===== config.mk =====
export PLATFORM = asap7
export DESIGN_NAME = dice_turn_ctrl
export DESIGN_NICKNAME = d
export VERILOG_FILES = /design/src/rtl/dice_turn_ctrl.sv
export SDC_FILE = /design/constraint.sdc
export NUM_CORES = 1
export LEC_CHECK = 0
export ABC_AREA = 0
export BUFFER_PORTS_ARGS = -buffer_cell BUFx2_ASAP7_75t_R
export CAP_MARGIN = 30
export CELL_PAD_IN_SITES_DETAIL_PLACEMENT = 1
export CELL_PAD_IN_SITES_GLOBAL_PLACEMENT = 1
export CORE_ASPECT_RATIO = 0.8
export CORE_MARGIN = 1
export CORE_UTILIZATION = 47
export CORNER = TC
export CTS_BUF_LIST = BUFx8_ASAP7_75t_R
export CTS_CLUSTER_DIAMETER = 15
export DETAILED_ROUTE_END_ITERATION = 7
export GPL_TIMING_DRIVEN = 0
export PLACE_DENSITY = 0.9
export SKIP_CTS_REPAIR_TIMING = 1
export SYNTH_ARGS = -nofsm -noshare
export SYNTH_HDL_FRONTEND = slang
export SYNTH_SLANG_ARGS = --single-unit

===== constraint.sdc =====
# times in ps, capacitances in fF
create_clock -name clk -period 340 [get_ports clk]
set_input_delay 0 -clock clk [delete_from_list [all_inputs] [get_ports clk]]
set_output_delay 0 -clock clk [all_outputs]
set_load 0.5 [all_outputs]

===== src/rtl/dice_turn_ctrl.sv =====
// dice_turn_ctrl: turn sequencer for the two-player dice game.
// It decides which die rolls and when a roll stops, latches each player's
// result, scores each round and declares the match winner.
//
// Handshake note: this block has no valid/ready channels. btn1/btn2 are
// one-clk press pulses that are consumed only in the clk they arrive, and
// only when the current state owns that button. There is no pending-press
// memory. tick is a one-clk enable pulse and is never back-pressured.

module dice_turn_ctrl #(
  parameter int ROUNDS     = 5,    // rounds per match (1..15)
  parameter int ROLL_TICKS = 50,   // minimum roll time before a stop press counts
  parameter int SHOW_TICKS = 200   // ticks a latched result is shown
) (
  input  logic       clk,
  input  logic       rst,
  input  logic       tick,
  input  logic       btn1,
  input  logic       btn2,
  input  logic [3:0] dice1,
  input  logic [3:0] dice2,
  output logic       roll_en1,
  output logic       roll_en2,
  output logic [3:0] held1,
  output logic [3:0] held2,
  output logic [3:0] score1,
  output logic [3:0] score2,
  output logic [3:0] round_cnt,
  output logic       round_done,
  output logic       finish,
  output logic [1:0] winner
);

  typedef enum logic [3:0] {
    S_IDLE    = 4'd0,
    S_P1_WAIT = 4'd1,
    S_P1_ROLL = 4'd2,
    S_P1_SHOW = 4'd3,
    S_P2_WAIT = 4'd4,
    S_P2_ROLL = 4'd5,
    S_P2_SHOW = 4'd6,
    S_COMPARE = 4'd7,
    S_FINAL   = 4'd8
  } state_t;

  localparam logic [9:0] ROLL_T  = 10'(ROLL_TICKS);
  localparam logic [9:0] SHOW_T  = 10'(SHOW_TICKS);
  localparam logic [9:0] TCNT_MX = 10'd1023;
  localparam logic [3:0] RND     = 4'(ROUNDS);
  localparam logic [3:0] WIN_AT  = 4'(ROUNDS / 2 + 1);

  // State is kept as a plain named register so checkers can bind to it.
  state_t     state_q, state_d;
  logic [9:0] tcnt_q, tcnt_d;
  logic       roll_en1_q, roll_en1_d;
  logic       roll_en2_q, roll_en2_d;
  logic [3:0] held1_q, held1_d;
  logic [3:0] held2_q, held2_d;
  logic [3:0] score1_q, score1_d;
  logic [3:0] score2_q, score2_d;
  logic [3:0] round_cnt_q, round_cnt_d;
  logic       round_done_q, round_done_d;

  // Round-result helpers used by COMPARE.
  logic       p1_wins, p2_wins;
  logic [3:0] score1_nx, score2_nx, round_nx;
  logic       match_over;
  logic       tcnt_counting;
  logic       p1_stop_ok, p2_stop_ok;

  // Out-of-range die values (0, 7..15) are latched as 0 so they always lose.
  function automatic logic [3:0] die_clean(input logic [3:0] v);
    return ((v >= 4'd1) && (v <= 4'd6)) ? v : 4'd0;
  endfunction

  // Round scoring and match-end decision, all saturating at ROUNDS.
  always_comb begin
    p1_wins    = held1_q > held2_q;
    p2_wins    = held2_q > held1_q;
    score1_nx  = (p1_wins && (score1_q != RND)) ? score1_q + 4'd1 : score1_q;
    score2_nx  = (p2_wins && (score2_q != RND)) ? score2_q + 4'd1 : score2_q;
    round_nx   = (round_cnt_q != RND) ? round_cnt_q + 4'd1 : round_cnt_q;
    match_over = (round_nx == RND) || (score1_nx >= WIN_AT) || (score2_nx >= WIN_AT);
    // Stop presses look at tcnt before any tick arriving in the same clk.
    p1_stop_ok = btn1 && (tcnt_q >= ROLL_T);
    p2_stop_ok = btn2 && (tcnt_q >= ROLL_T);
  end

  // Next-state logic; only the button owned by the current state is looked at.
  always_comb begin
    state_d = state_q;
    unique case (state_q)
      S_IDLE:    if (btn1)             state_d = S_P1_ROLL;
      S_P1_WAIT: if (btn1)             state_d = S_P1_ROLL;
      S_P1_ROLL: if (p1_stop_ok)       state_d = S_P1_SHOW;
      S_P1_SHOW: if (tcnt_q == SHOW_T) state_d = S_P2_WAIT;
      S_P2_WAIT: if (btn2)             state_d = S_P2_ROLL;
      S_P2_ROLL: if (p2_stop_ok)       state_d = S_P2_SHOW;
      S_P2_SHOW: if (tcnt_q == SHOW_T) state_d = S_COMPARE;
      S_COMPARE: state_d = match_over ? S_FINAL : S_P1_WAIT;
      S_FINAL:   if (btn1)             state_d = S_IDLE;
      default:   state_d = S_IDLE;
    endcase
  end

  // Shared tick counter: cleared on every state entry, counts ticks in the
  // roll and show states, saturates at its maximum.
  always_comb begin
    tcnt_counting = (state_q == S_P1_ROLL) || (state_q == S_P2_ROLL) ||
                    (state_q == S_P1_SHOW) || (state_q == S_P2_SHOW);
    tcnt_d = tcnt_q;
    if (state_d != state_q) begin
      tcnt_d = 10'd0;
    end else if (tcnt_counting && tick && (tcnt_q != TCNT_MX)) begin
      tcnt_d = tcnt_q + 10'd1;
    end
  end

  // Datapath: result latching, scoring and the match-reset clear.
  always_comb begin
    roll_en1_d   = (state_d == S_P1_ROLL);
    roll_en2_d   = (state_d == S_P2_ROLL);
    held1_d      = held1_q;
    held2_d      = held2_q;
    score1_d     = score1_q;
    score2_d     = score2_q;
    round_cnt_d  = round_cnt_q;
    round_done_d = 1'b0;
    unique case (state_q)
      S_P1_ROLL: if (state_d == S_P1_SHOW) held1_d = die_clean(dice1);
      S_P2_ROLL: if (state_d == S_P2_SHOW) held2_d = die_clean(dice2);
      S_COMPARE: begin
        score1_d     = score1_nx;
        score2_d     = score2_nx;
        round_cnt_d  = round_nx;
        round_done_d = 1'b1;
      end
      S_FINAL: begin
        if (state_d == S_IDLE) begin
          held1_d     = 4'd0;
          held2_d     = 4'd0;
          score1_d    = 4'd0;
          score2_d    = 4'd0;
          round_cnt_d = 4'd0;
        end
      end
      default: begin
      end
    endcase
  end

  // State and datapath registers, asynchronously cleared.
  always_ff @(posedge clk or posedge rst) begin
    if (rst) begin
      state_q      <= S_IDLE;
      tcnt_q       <= 10'd0;
      roll_en1_q   <= 1'b0;
      roll_en2_q   <= 1'b0;
      held1_q      <= 4'd0;
      held2_q      <= 4'd0;
      score1_q     <= 4'd0;
      score2_q     <= 4'd0;
      round_cnt_q  <= 4'd0;
      round_done_q <= 1'b0;
    end else begin
      state_q      <= state_d;
      tcnt_q       <= tcnt_d;
      roll_en1_q   <= roll_en1_d;
      roll_en2_q   <= roll_en2_d;
      held1_q      <= held1_d;
      held2_q      <= held2_d;
      score1_q     <= score1_d;
      score2_q     <= score2_d;
      round_cnt_q  <= round_cnt_d;
      round_done_q <= round_done_d;
    end
  end

  // Match result, meaningful only while FINAL; cleared together with the scores.
  always_comb begin
    winner = 2'd0;
    if (state_q == S_FINAL) begin
      if (score1_q > score2_q)      winner = 2'd1;
      else if (score2_q > score1_q) winner = 2'd2;
      else                          winner = 2'd3;
    end
  end

  assign finish     = (state_q == S_FINAL);
  assign roll_en1   = roll_en1_q;
  assign roll_en2   = roll_en2_q;
  assign held1      = held1_q;
  assign held2      = held2_q;
  assign score1     = score1_q;
  assign score2     = score2_q;
  assign round_cnt  = round_cnt_q;
  assign round_done = round_done_q;

  // Only one roller may ever run.
  a_one_roller: assert property (@(posedge clk) disable iff (rst)
                                 !(roll_en1_q && roll_en2_q));

endmodule


Word level (Yosys, flattened, before mapping)
Index checks and enable logic that the tools add are counted.
{"block": "word_totals", "register_bits": 37, "input_bits": 13, "out_inout_bits": 26, "wordCells": 98}
{"block": "classes", "addsub": 4, "order_cmp": 11, "n_eq_ne": 22, "n_mux": 28, "n_reduce_logical": 23}
{"op": "$mux 4", "n": 16}
{"op": "$pmux 4 s2", "n": 5}
{"op": "$pmux 4 s8", "n": 1}
{"op": "$eq 4x3->1 const B", "n": 7}
{"op": "$mux 10", "n": 2}
{"op": "$eq 4x2->1 const B", "n": 4}
{"op": "$gt 4x4->1", "n": 4}
{"op": "$add 4x1->4 const B", "n": 3}
{"op": "$ne 4x3->1 const B", "n": 3}
{"op": "$add 10x1->10 const B", "n": 1}
{"op": "$eq 10x8->1 const B", "n": 1}
{"op": "$ge 10x6->1 const B", "n": 1}
{"op": "$ne 10x10->1 const B", "n": 1}
{"op": "$ge 4x1->1 const B", "n": 2}
{"op": "$ge 4x2->1 const B", "n": 2}
{"op": "$le 4x3->1 const B", "n": 2}
{"op": "$logic_and 1x1->1", "n": 8}
{"op": "$logic_not 4->1", "n": 2}
{"op": "$reduce_bool 2->1", "n": 4}
{"op": "$ne 2x1->1 const B", "n": 3}
{"op": "$reduce_and 3->1", "n": 2}
{"op": "$logic_or 1x1->1", "n": 5}
{"op": "$eq 4x1->1 const B", "n": 1}
{"op": "$eq 4x4->1 const B", "n": 1}
{"op": "5 further kinds", "n": 7}

Longest topological paths before layout
Gate-level depths: netlist (run 1).
{"block": "depth", "word_depth": 11, "ltp_mapped": 10, "depth_no_buf": 7}

Worst setup path after synthesis (run 1)
No wires, ideal clock.
{"block": "synth_timing", "path_type": "register -> register", "startpoint": "reg held2_q[1], in the netlist held2[1]", "endpoint": "reg state_q[3]", "setup_ps": 8.6, "t_arrival_ps": 316.8, "required_time_ps": 331.4, "setup_slack_ps": 14.5, "stages_incl_launch_ff": 9, "path_buffers": 1, "period_less_slack_ps": 325.5, "path_cell_list": "DFFASRHQNx1 INVx4 OA211x2 AO221x1 BUFx6f OR4x1 OA22x2 OR3x1 AO32x2"}
{"block": "synth_between", "elab_chain_len": 8, "elab_cells_between_ends": 12, "cone_classes": "order compare (4); mux (4); reduce/logical (4)"}
{"element": "start, declared", "line_no": "58", "rtl": "logic [3:0] held2_q, held2_d;"}
{"element": "start signal, assigned", "line_no": "171", "rtl": "held2_q <= held2_d;"}
{"element": "$gt 4x4->1", "line_no": "78", "rtl": "p1_wins = held1_q > held2_q;"}
{"element": "$logic_and 1x1->1", "line_no": "80", "rtl": "score1_nx = (p1_wins && (score1_q != RND)) ? score1_q + 4'd1 : score1_q;"}
{"element": "$mux 4", "line_no": "80"}
{"element": "$ge 4x2->1", "line_no": "83", "rtl": "match_over = (round_nx == RND) || (score1_nx >= WIN_AT) || (score2_nx >= WIN_AT);"}
{"element": "$logic_or 1x1->1", "line_no": "83"}
{"element": "$logic_or 1x1->1 *", "line_no": "83"}
{"element": "$mux 4 *", "line_no": "100", "rtl": "S_COMPARE: state_d = match_over ? S_FINAL : S_P1_WAIT;"}
{"element": "$pmux 4 s8 *", "line_no": "92", "rtl": "unique case (state_q)"}
{"element": "named net state_d[3]", "line_no": "53", "rtl": "state_t state_q, state_d;"}
{"element": "end signal, assigned", "line_no": "166", "rtl": "state_q <= state_d;"}
{"element": "end, declared", "line_no": "53"}
Mark *: on every way through the listed nets, which the timed path passes. The rest lies on a longest branch.
A chain may end at the register's enable or synchronous reset.

Final worst setup path (run 1)
{"block": "layout_timing", "startpoint": "reg state_q[2]", "endpoint": "reg score2_q[1], in the netlist score2[1]"}
{"block": "layout_between", "elab_chain_len": 6, "elab_cells_between_ends": 23, "cone_classes": "eq/ne (9); mux (9); reduce/logical (5)"}
{"element": "$eq 4x1->1 or $logic_not 4->1 (tied branches)", "line_no": "92"}
{"element": "$reduce_or 2->1 (no source line)"}
{"element": "$pmux 4 s8", "line_no": "92"}
{"element": "$logic_not 4->1", "line_no": "139", "rtl": "if (state_d == S_IDLE) begin"}
{"element": "$ne 2x1->1 (no source line)"}
{"element": "$reduce_and 2->1 (no source line)"}
{"element": "end signal, assigned", "line_no": "173", "rtl": "score2_q <= score2_d;"}
{"element": "end, declared", "line_no": "60", "rtl": "logic [3:0] score2_q, score2_d;"}
Several ways; a longest one is shown, not always the timed one.

==> results of run 1 <==
-- path summary, 6_finish.rpt --
kind / endpoint / cells past startpoint
worst max-delay path: score2[1]$_DFFE_PP0P_ / 10
worst min-delay path: held1[1]$_DFFE_PP0P_ / 4
worst max register to register: score2[1]$_DFFE_PP0P_ / 10
worst min register to register: held2[0]$_DFFE_PP0P_ / 1
max in group asynchronous: held1[2]$_DFFE_PP0P_ / 5
min in group asynchronous: tcnt_q[2]$_DFFE_PP0P_ / 5
-- Yosys cell counts (4+ instances only) --
master	number
OR4x1	8
OR2x2	5
AO21x1	17
NAND2x1	11
INVx1	39
OAI21x1	13
AOI21x1	4
AND5x1	5
OA21x2	4
OA211x2	4
AND4x1	8
OR3x1	16
AND3x1	28
XOR2x2	5
DFFASRHQNx1	35
BUFx2	11
AND2x2	6
NOR2x1	8
-- worst max-delay path, stage by stage, from the launching register on --
cell and delay [ps]:
DFFASRHQNx1 54, BUFx2 34, INVx1 19, NAND2x1 17, OR3x1 32, BUFx2 29
INVx1 22, BUFx2 38, NAND2x1 12, OR3x1 35, AOI211x1 18
-- logic make-up after synthesis --
logic type      count (synthesis)  share of synthesized area [%]
xor+xnor                        8                           3.76
compound gates                 54                           18.2
buf+inv                        58                           9.82
simple gates                  102                           28.4
other cells                     2                          0.256
fa+ha+maj                       2                          0.769
flops                          35                           38.9
-- metrics by stage --
stage	cells	worst slack, ps	hold slack (ps)	util (%)
6_report	418	7.34	5.38	62.9
3_3_place_gp	386	2.15	35.7	57.9
3_5_place_dp	386	-1.54	36.6	57.9
4_1_cts	394	-0.228	-15.1	59.7
5_1_grt	418	-0.766	5.77	62.9
2_1_floorplan	296	14.5	14.5	-
-- flip-flops by register name, summed over array words and instances, names as in the netlist --
signal	count
tcnt_q	10
round_cnt	4
score1	4
roll_en1	1
roll_en2	1
held1	3
score2	4
held2	3
state_q	4
round_done	1
-- layout make-up --
type	instances	area share [%]
Tie cell	37	3.73
Tap cell	54	3.63
Multi-Input combinational cell	166	40.4
Inverter	41	4.27
Timing Repair Buffer	60	11.0
Clock inverter	1	0.101
Clock buffer	7	2.82
Buffer	17	3.46
Sequential cell	35	30.6
-- metal layers --
metal / track usage (%) / wire length (microns) / up-vias / share of wire, %
M6: 0 / 0 / 0 / 0
M5: 1.80 / 15 / 0 / 2.0
M1: - / - / 1068 / -
M4: 2.76 / 68 / 22 / 8.9
M2: 19.7 / 307 / 1550 / 40
M7: 0 / 0 / - / 0
M3: 15.9 / 371 / 152 / 49
-- power by group --
part	leakage (nW)	total, mW	internal [mW]	switching (mW)
sequential	5.60	0.122	0.104	0.0176
combinational	30.9	0.101	0.0550	0.0459
clock	1.70	0.111	0.0701	0.0413
==> impl_metrics.py, run 1 <==
metrics = {
    "outcome": {
        "status": "complete, no violations",
    },
    "layout": {
        "nets": 376,
        "multiInputGateArea_sq_um": 17.5,
        "fill_cells": 548,
        "final_cell_mix": "60 x BUFx2, 40 x INVx1, 35 x DFFASRHQNx1, 35 x TIEHIx1, 28 x AND3x1",
        "drive_above_1_share_pct": 33.5,
        "diodes": 0,
        "layout_commonest_cell": "BUFx2",
        "regArea_sq_um": 13.3,
        "fin_area_sq_um": 43.4,
        "area_growth_pct": 27.0,
    },
    "sta": {
        "setup_viol": 0,
        "setup_tns_ps": 0,
        "min_period_ps": 333,
        "skew_ps": 1.98,
        "slew_viol_final": 0,
        "hold_viol_final": 0,
        "slew_headroom_pct": 79.4,
        "fmax_ghz": 3.01,
        "period_share_pct": 97.8,
        "worst_pin_slew_ps": 66.1,
    },
    "global_route": {
        "grt_start_max_net_pins": 36,
        "grt_overflow": 0,
        "grt_pass1_wl_microns": 1190,
        "grt_pass1_vias": 2557,
        "grt_usage_pct": 8.26,
    },
    "logic_synthesis": {
        "syn_area_per_cell_sq_um": 0.131,
        "ys_warn_count": 1,
        "synth_area_leader_cell": "DFFASRHQNx1",
        "async_flop_share_pct": 100,
        "syn_inst": 261,
        "ys_ff_latch": 35,
        "yosys.area.top_type_share_pct": 38.9,
        "synth_area_leaders": "DFFASRHQNx1 39%, AND3x1 7.2%, INVx1 5.0%",
        "yosysUniqueCellTypes": 42,
        "ys_seq_area_share_pct": 38.9,
        "synth_ff_type": "DFFASRHQNx1",
        "syn_area_sq_um": 34.1,
    },
    "power_and_ir_drop": {
        "finalPower_mw": 0.334,
        "peakVddDrop_mv": 2.04,
        "power_density_mw_per_mm2": 7710,
        "p_leak_nw": 38.2,
    },
    "floorplan": {
        "die_h_microns": 9.62,
        "die_area_sq_um": 111,
        "rows": 27,
        "io_pins": 39,
        "initial_core_util_pct": 49.6,
        "fp.coreArea_sq_um": 68.9,
        "die_x_microns": 11.5,
    },
    "cts": {
        "clockBufferDepth": 2,
        "cts_buffers": 5,
        "clk_pin_slew_ps": 15,
        "h-tree-depth": 2,
        "tritoncts": "built",
        "clock_latency_ps": 47,
        "cts_root_buf": "BUFx8",
        "cts_sinks": 35,
    },
    "placed_design": {
        "port-buffer-count": 36,
        "placed_area_sq_um": 39.9,
        "hpwl_microns": 567,
        "gp_congestion": 0.558,
    },
    "critical_path": {
        "critPathLaunchType": "flip-flop",
        "crit_start": "state_q[2]$_DFF_PP0_",
        "cp.arrival_ps": 359,
        "r2r-start": "state_q[2]$_DFF_PP0_",
        "critPathCaptureType": "flip-flop",
        "r2r_slack_ps": 7,
        "required_ps": 367,
        "crit_fanout": 10,
        "crit_type": "reg -> reg",
    },
    "detailed_routing": {
        "drc_errors": 0,
        "drt_wl_total_microns": 762,
        "vias": 2792,
        "ant_nets": 0,
        "drt_first_pass_iters": 4,
        "post_drt_via_cell_ratio": 6.68,
        "drt-initial-drc-count": 66,
        "wl_per_cell_microns": 1.82,
    },
    "hold_path": {
        "hold_path.class": "in -> reg",
        "hold_start": "dice1[1]",
    },
    "job": {
        "maxCapViolCount": 0,
    },
}
Power figures use the tool's default switching activity.
==> run 2, diff against run 1 <==
--- a/config.mk
+++ b/config.mk
@@ -18,7 +18,7 @@
 export CTS_CLUSTER_DIAMETER = 15
 export DETAILED_ROUTE_END_ITERATION = 7
 export GPL_TIMING_DRIVEN = 0
-export PLACE_DENSITY = 0.9
+export PLACE_DENSITY = 0.86
 export SKIP_CTS_REPAIR_TIMING = 1
 export SYNTH_ARGS = -nofsm -noshare
 export SYNTH_HDL_FRONTEND = slang
==> impl_metrics.py, run 2 (synthesized netlist as in run 1, its figures left out) <==
metrics = {
    "critical_path": {
        "r2r-start": "held2[1]$_DFFE_PP0P_",
        "critPathLaunchType": "flip-flop",
        "cp.arrival_ps": 375,
        "crit_start": "held2[1]$_DFFE_PP0P_",
        "required_ps": 382,
        "crit_type": "reg -> reg",
        "crit_fanout": 6,
        "critPathCaptureType": "flip-flop",
    },
    "floorplan": {
        "die_h_microns": 9.62,
        "die_area_sq_um": 111,
        "io_pins": 39,
        "fp.coreArea_sq_um": 68.9,
        "die_x_microns": 11.5,
        "rows": 27,
        "initial_core_util_pct": 49.6,
    },
    "cts": {
        "clk_pin_slew_ps": 15,
        "clockBufferDepth": 2,
        "cts_root_buf": "BUFx8",
        "clock_latency_ps": 48,
        "cts_sinks": 35,
        "cts_buffers": 5,
        "tritoncts": "built",
        "h-tree-depth": 2,
    },
    "placed_design": {
        "port-buffer-count": 36,
        "dp_cells": 386,
        "hpwl_microns": 545,
        "gp_congestion": 0.572,
    },
    "layout": {
        "area_growth_pct": 27.3,
        "diodes": 0,
        "top_register": "tcnt_q",
        "nets": 378,
        "final_cell_mix": "59 x BUFx2, 38 x INVx1, 35 x DFFASRHQNx1, 35 x TIEHIx1, 28 x AND3x1",
        "largest_register_ffs": 10,
        "instances_no_fill": 420,
        "layout_commonest_cell": "BUFx2",
        "drive_above_1_share_pct": 34.4,
        "fill_cells": 553,
    },
    "detailed_routing": {
        "wl_m3_microns": 352,
        "wl_m4_microns": 64,
        "wl_per_cell_microns": 1.79,
        "post_drt_via_cell_ratio": 6.59,
        "drt_wl_total_microns": 753,
        "drc_errors": 0,
        "dr.max_layer_used": "M5",
        "drt_first_pass_iters": 3,
        "vias": 2768,
        "ant_nets": 0,
        "m2_length_microns": 320,
        "drt-initial-drc-count": 68,
    },
    "hold_path": {
        "hold_path.class": "in -> reg",
        "hold_start": "dice1[1]",
    },
    "job": {
        "maxCapViolCount": 0,
    },
    "sta": {
        "fmax_ghz": 3.00,
        "worst_pin_slew_ps": 64.6,
        "skew_ps": 2.62,
        "slew_viol_final": 0,
        "hold_viol_final": 0,
        "setup_viol": 0,
        "min_period_ps": 333,
        "hold-worst-slack_ps": 5.28,
        "period_share_pct": 98.0,
        "slew_headroom_pct": 79.8,
    },
    "power_and_ir_drop": {
        "p_leak_nw": 38.6,
        "power_density_mw_per_mm2": 7550,
        "peakVddDrop_mv": 2.39,
    },
    "global_route": {
        "grt_start_max_net_pins": 36,
        "grt_overflow": 0,
        "grt_pass1_wl_microns": 1170,
        "grt_usage_pct": 8.19,
        "grt_pass1_vias": 2466,
    },
    "outcome": {
        "status": "complete, no violations",
    },
}
## run 2: cell type report
cell class              count  area (sq um)  area share [%]
clock buffers               6          1.05            2.41
inverters                  41          1.87            4.29
repair buffers             62          4.94            11.4
multi-input cells         166          17.5            40.3
flip-flops and latches     35          13.3            30.5
plain buffers              17          1.52            3.49
clock inverters             2         0.131           0.302
well taps                  54          1.57            3.62
tie cells                  37          1.62            3.72
## run 2: layer usage
metal | global-route usage, % | up-vias
M5 | 1.92 | 0
M4 | 2.73 | 22
M7 | 0 | -
M1 | - | 1072
M6 | 0 | 0
M2 | 20.2 | 1545
M3 | 15.0 | 129
## run 2: worst paths after layout
kind                                          to  slack (ps)  cells past startpoint
setup / recovery            state_q[3]$_DFF_PP0_           7                      8
hold / removal              held1[1]$_DFFE_PP0P_           5                      4
setup reg to reg            state_q[3]$_DFF_PP0_           7                      8
hold reg to reg             held2[0]$_DFFE_PP0P_          65                      1
max in group asynchronous   held1[2]$_DFFE_PP0P_         297                      5
min in group asynchronous  tcnt_q[3]$_DFFE_PP0P_          17                      5
## run 2: stage by stage
stage	power, mW	utilization, %	setup TNS, ps	instance area, sq um	setup WS, ps
6_report	0.328	63.1	0	43.5	6.83
5_1_grt	0.339	63.1	-0.886	43.5	-0.886
4_1_cts	0.314	59.6	0	41.1	0.469
3_5_place_dp	0.209	57.9	0	39.9	0.237
3_3_place_gp	0.207	57.9	0	39.9	2.05
2_1_floorplan	0.196	-	0	35.7	14.5
## run 2: critical path, cell delays in order, from the launching register on
cell and delay, ps:
DFFASRHQNx1 75, INVx4 12, OA211x2 39, AO221x1 35
BUFx6f 22, OR4x1 44, OA22x2 29, OR3x1 31
AO32x2 39
## run 2: power breakdown
part | internal (mW) | total, mW | switching [mW]
clock network | 0.0617 | 0.106 | 0.0439
logic | 0.0553 | 0.103 | 0.0478
registers | 0.104 | 0.120 | 0.0154
==> run 3, diff against run 2 <==
--- a/config.mk
+++ b/config.mk
@@ -10,7 +10,6 @@
 export CAP_MARGIN = 30
 export CELL_PAD_IN_SITES_DETAIL_PLACEMENT = 1
 export CELL_PAD_IN_SITES_GLOBAL_PLACEMENT = 1
-export CORE_ASPECT_RATIO = 0.8
 export CORE_MARGIN = 1
 export CORE_UTILIZATION = 47
 export CORNER = TC
@@ -19,6 +18,7 @@
 export DETAILED_ROUTE_END_ITERATION = 7
 export GPL_TIMING_DRIVEN = 0
 export PLACE_DENSITY = 0.86
+export SETUP_SLACK_MARGIN = 15.0
 export SKIP_CTS_REPAIR_TIMING = 1
 export SYNTH_ARGS = -nofsm -noshare
 export SYNTH_HDL_FRONTEND = slang
==> impl_metrics.py, run 3 (synthesized netlist as in run 1, its figures left out) <==
metrics = {
    "outcome": {
        "status": "complete, no violations",
    },
    "critical_path": {
        "required_ps": 383,
        "cp.arrival_ps": 369,
        "crit_fanout": 3,
        "cpMaxStageDelayCell": "DFFASRHQNx1",
        "crit_type": "reg -> reg",
        "critPathCaptureType": "flip-flop",
        "cp_num_buf_inv": 2,
        "critPathLaunchType": "flip-flop",
        "cp_cell_sequence": "INVx4 > OA211x2 > AO221x1 > BUFx6f > OR4x1 > OA22x2 > OR3x1 > AO32x2",
        "path_delay_family": "compound AO/OA/AOI/OAI gates",
        "max_stage_delay_ps": 75,
    },
    "cts": {
        "clk_pin_slew_ps": 16,
        "clock_latency_ps": 49,
        "cts_root_buf": "BUFx8",
        "h-tree-depth": 2,
        "clockBufferDepth": 2,
        "tritoncts": "built",
        "cts_sinks": 35,
        "cts_buffers": 5,
    },
    "layout": {
        "largest_register_ffs": 10,
        "area_growth_pct": 34.4,
        "final_cell_mix": "57 x BUFx2, 38 x INVx1, 35 x DFFASRHQNx1, 35 x TIEHIx1, 32 x BUFx3",
        "drive_above_1_share_pct": 38.4,
        "top_register": "tcnt_q",
        "instances_no_fill": 447,
        "fill_cells": 580,
        "diodes": 0,
        "fin_area_sq_um": 45.9,
        "nets": 397,
        "layout_commonest_cell": "BUFx2",
    },
    "placed_design": {
        "gp_congestion": 0.554,
        "dp_cells": 394,
        "placed_area_sq_um": 40.1,
        "hpwl_microns": 547,
        "port-buffer-count": 36,
    },
    "power_and_ir_drop": {
        "intPower_mw": 0.228,
        "power_density_mw_per_mm2": 7650,
        "combPwrFrac_pct": 36.3,
        "switching_share_pct": 35.0,
        "clockPowerShare_pct": 29.0,
        "seq_power_share_pct": 34.7,
        "peakVddDrop_mv": 2.04,
        "p_leak_nw": 42.5,
        "switchingPower_mw": 0.123,
    },
    "sta": {
        "fmax_ghz": 3.06,
        "min_period_ps": 326,
        "setup_viol": 0,
        "skew_ps": 3.58,
        "hold_viol_final": 0,
        "slew_headroom_pct": 79.7,
        "rsz0062_at_grt": "yes",
        "period_share_pct": 96.0,
        "slew_viol_final": 0,
        "worst_pin_slew_ps": 65.1,
    },
    "detailed_routing": {
        "drt-initial-drc-count": 38,
        "vias": 2975,
        "post_drt_via_cell_ratio": 6.66,
        "drt_wl_total_microns": 929,
        "drt_first_pass_iters": 3,
        "ant_nets": 0,
        "drc_errors": 0,
        "wl_per_cell_microns": 2.08,
    },
    "floorplan": {
        "rows": 31,
        "die_area_sq_um": 111,
        "fp.coreArea_sq_um": 71.0,
        "io_pins": 39,
        "die_x_microns": 10.5,
        "die_h_microns": 10.5,
        "initial_core_util_pct": 48.1,
    },
    "global_route": {
        "grt_pass1_wl_microns": 1160,
        "grt_start_max_net_pins": 36,
        "grt_pass1_vias": 2610,
        "grt_overflow": 0,
        "grt_usage_pct": 7.99,
    },
    "hold_path": {
        "hold_path.class": "in -> reg",
    },
    "job": {
        "maxCapViolCount": 0,
    },
}
[run 3: worst reg2reg max path, delay by kind of cell (launching register included)]
kind	cells	stage delay [ps]
compound gates	4	137
buf+inv	2	32
flops	1	75
simple gates	2	77
[run 3: routing by layer]
metal	wire (microns)	up-vias	track usage, %
M1	-	1111	-
M2	303	1645	16.6
M3	515	186	17.4
M4	73	33	2.28
M5	36	0	2.37
M6	0	0	0
M7	0	-	0
[run 3: final timing paths]
check	endpoint	depth (start not counted)	start	slack (ps)
worst max-delay path	state_q[3]$_DFF_PP0_	8	held2[1]$_DFFE_PP0P_	14
worst min-delay path	held1[1]$_DFFE_PP0P_	4	dice1[1]	6
worst max register to register	state_q[3]$_DFF_PP0_	8	held2[1]$_DFFE_PP0P_	14
worst min register to register	held2[0]$_DFFE_PP0P_	1	held2[0]$_DFFE_PP0P_	67
max in group asynchronous	score2[1]$_DFFE_PP0P_	6	rst	278
min in group asynchronous	round_done$_DFF_PP0_	5	rst	9
[run 3: layout make-up]
class                      instances  area [sq um]  share of cell area (%)
buffer                            16          1.55                    3.37
inverter                          41          1.87                    4.07
multi-input combinational        167          18.0                    39.3
timing repair buffer              81          6.66                    14.5
sequential                        35          13.3                    28.9
clock inverter                     3         0.233                   0.508
tie                               37          1.62                    3.53
tap                               62          1.81                    3.94
clock buffer                       5         0.875                    1.91
[run 3: through the flow]
| step | power [mW] | utilization [%] | hold WS (ps) | setup WS, ps | TNS, ps |
|---|---|---|---|---|---|
| 2_1_floorplan | 0.196 | - | 14.5 | 16.9 | 0 |
| 3_3_place_gp | 0.208 | 56.5 | 36.5 | 1.12 | 0 |
| 3_5_place_dp | 0.210 | 56.5 | 37.0 | -2.63 | -4.39 |
| 4_1_cts | 0.309 | 58.1 | -15.6 | -0.743 | -1.19 |
| 5_1_grt | 0.361 | 64.7 | 6.30 | 6.71 | 0 |
| 6_report | 0.351 | 64.7 | 6.27 | 13.7 | 0 |
[run 3: power by group through the flow]
stage | logic (mW) | clock network [mW] | registers (mW)
6_report | 0.127 | 0.102 | 0.122
5_1_grt | 0.131 | 0.107 | 0.122
4_1_cts | 0.0849 | 0.101 | 0.123
3_5_place_dp | 0.0851 | 0 | 0.125
3_3_place_gp | 0.0829 | 0 | 0.125
2_1_floorplan | 0.0741 | 0 | 0.122
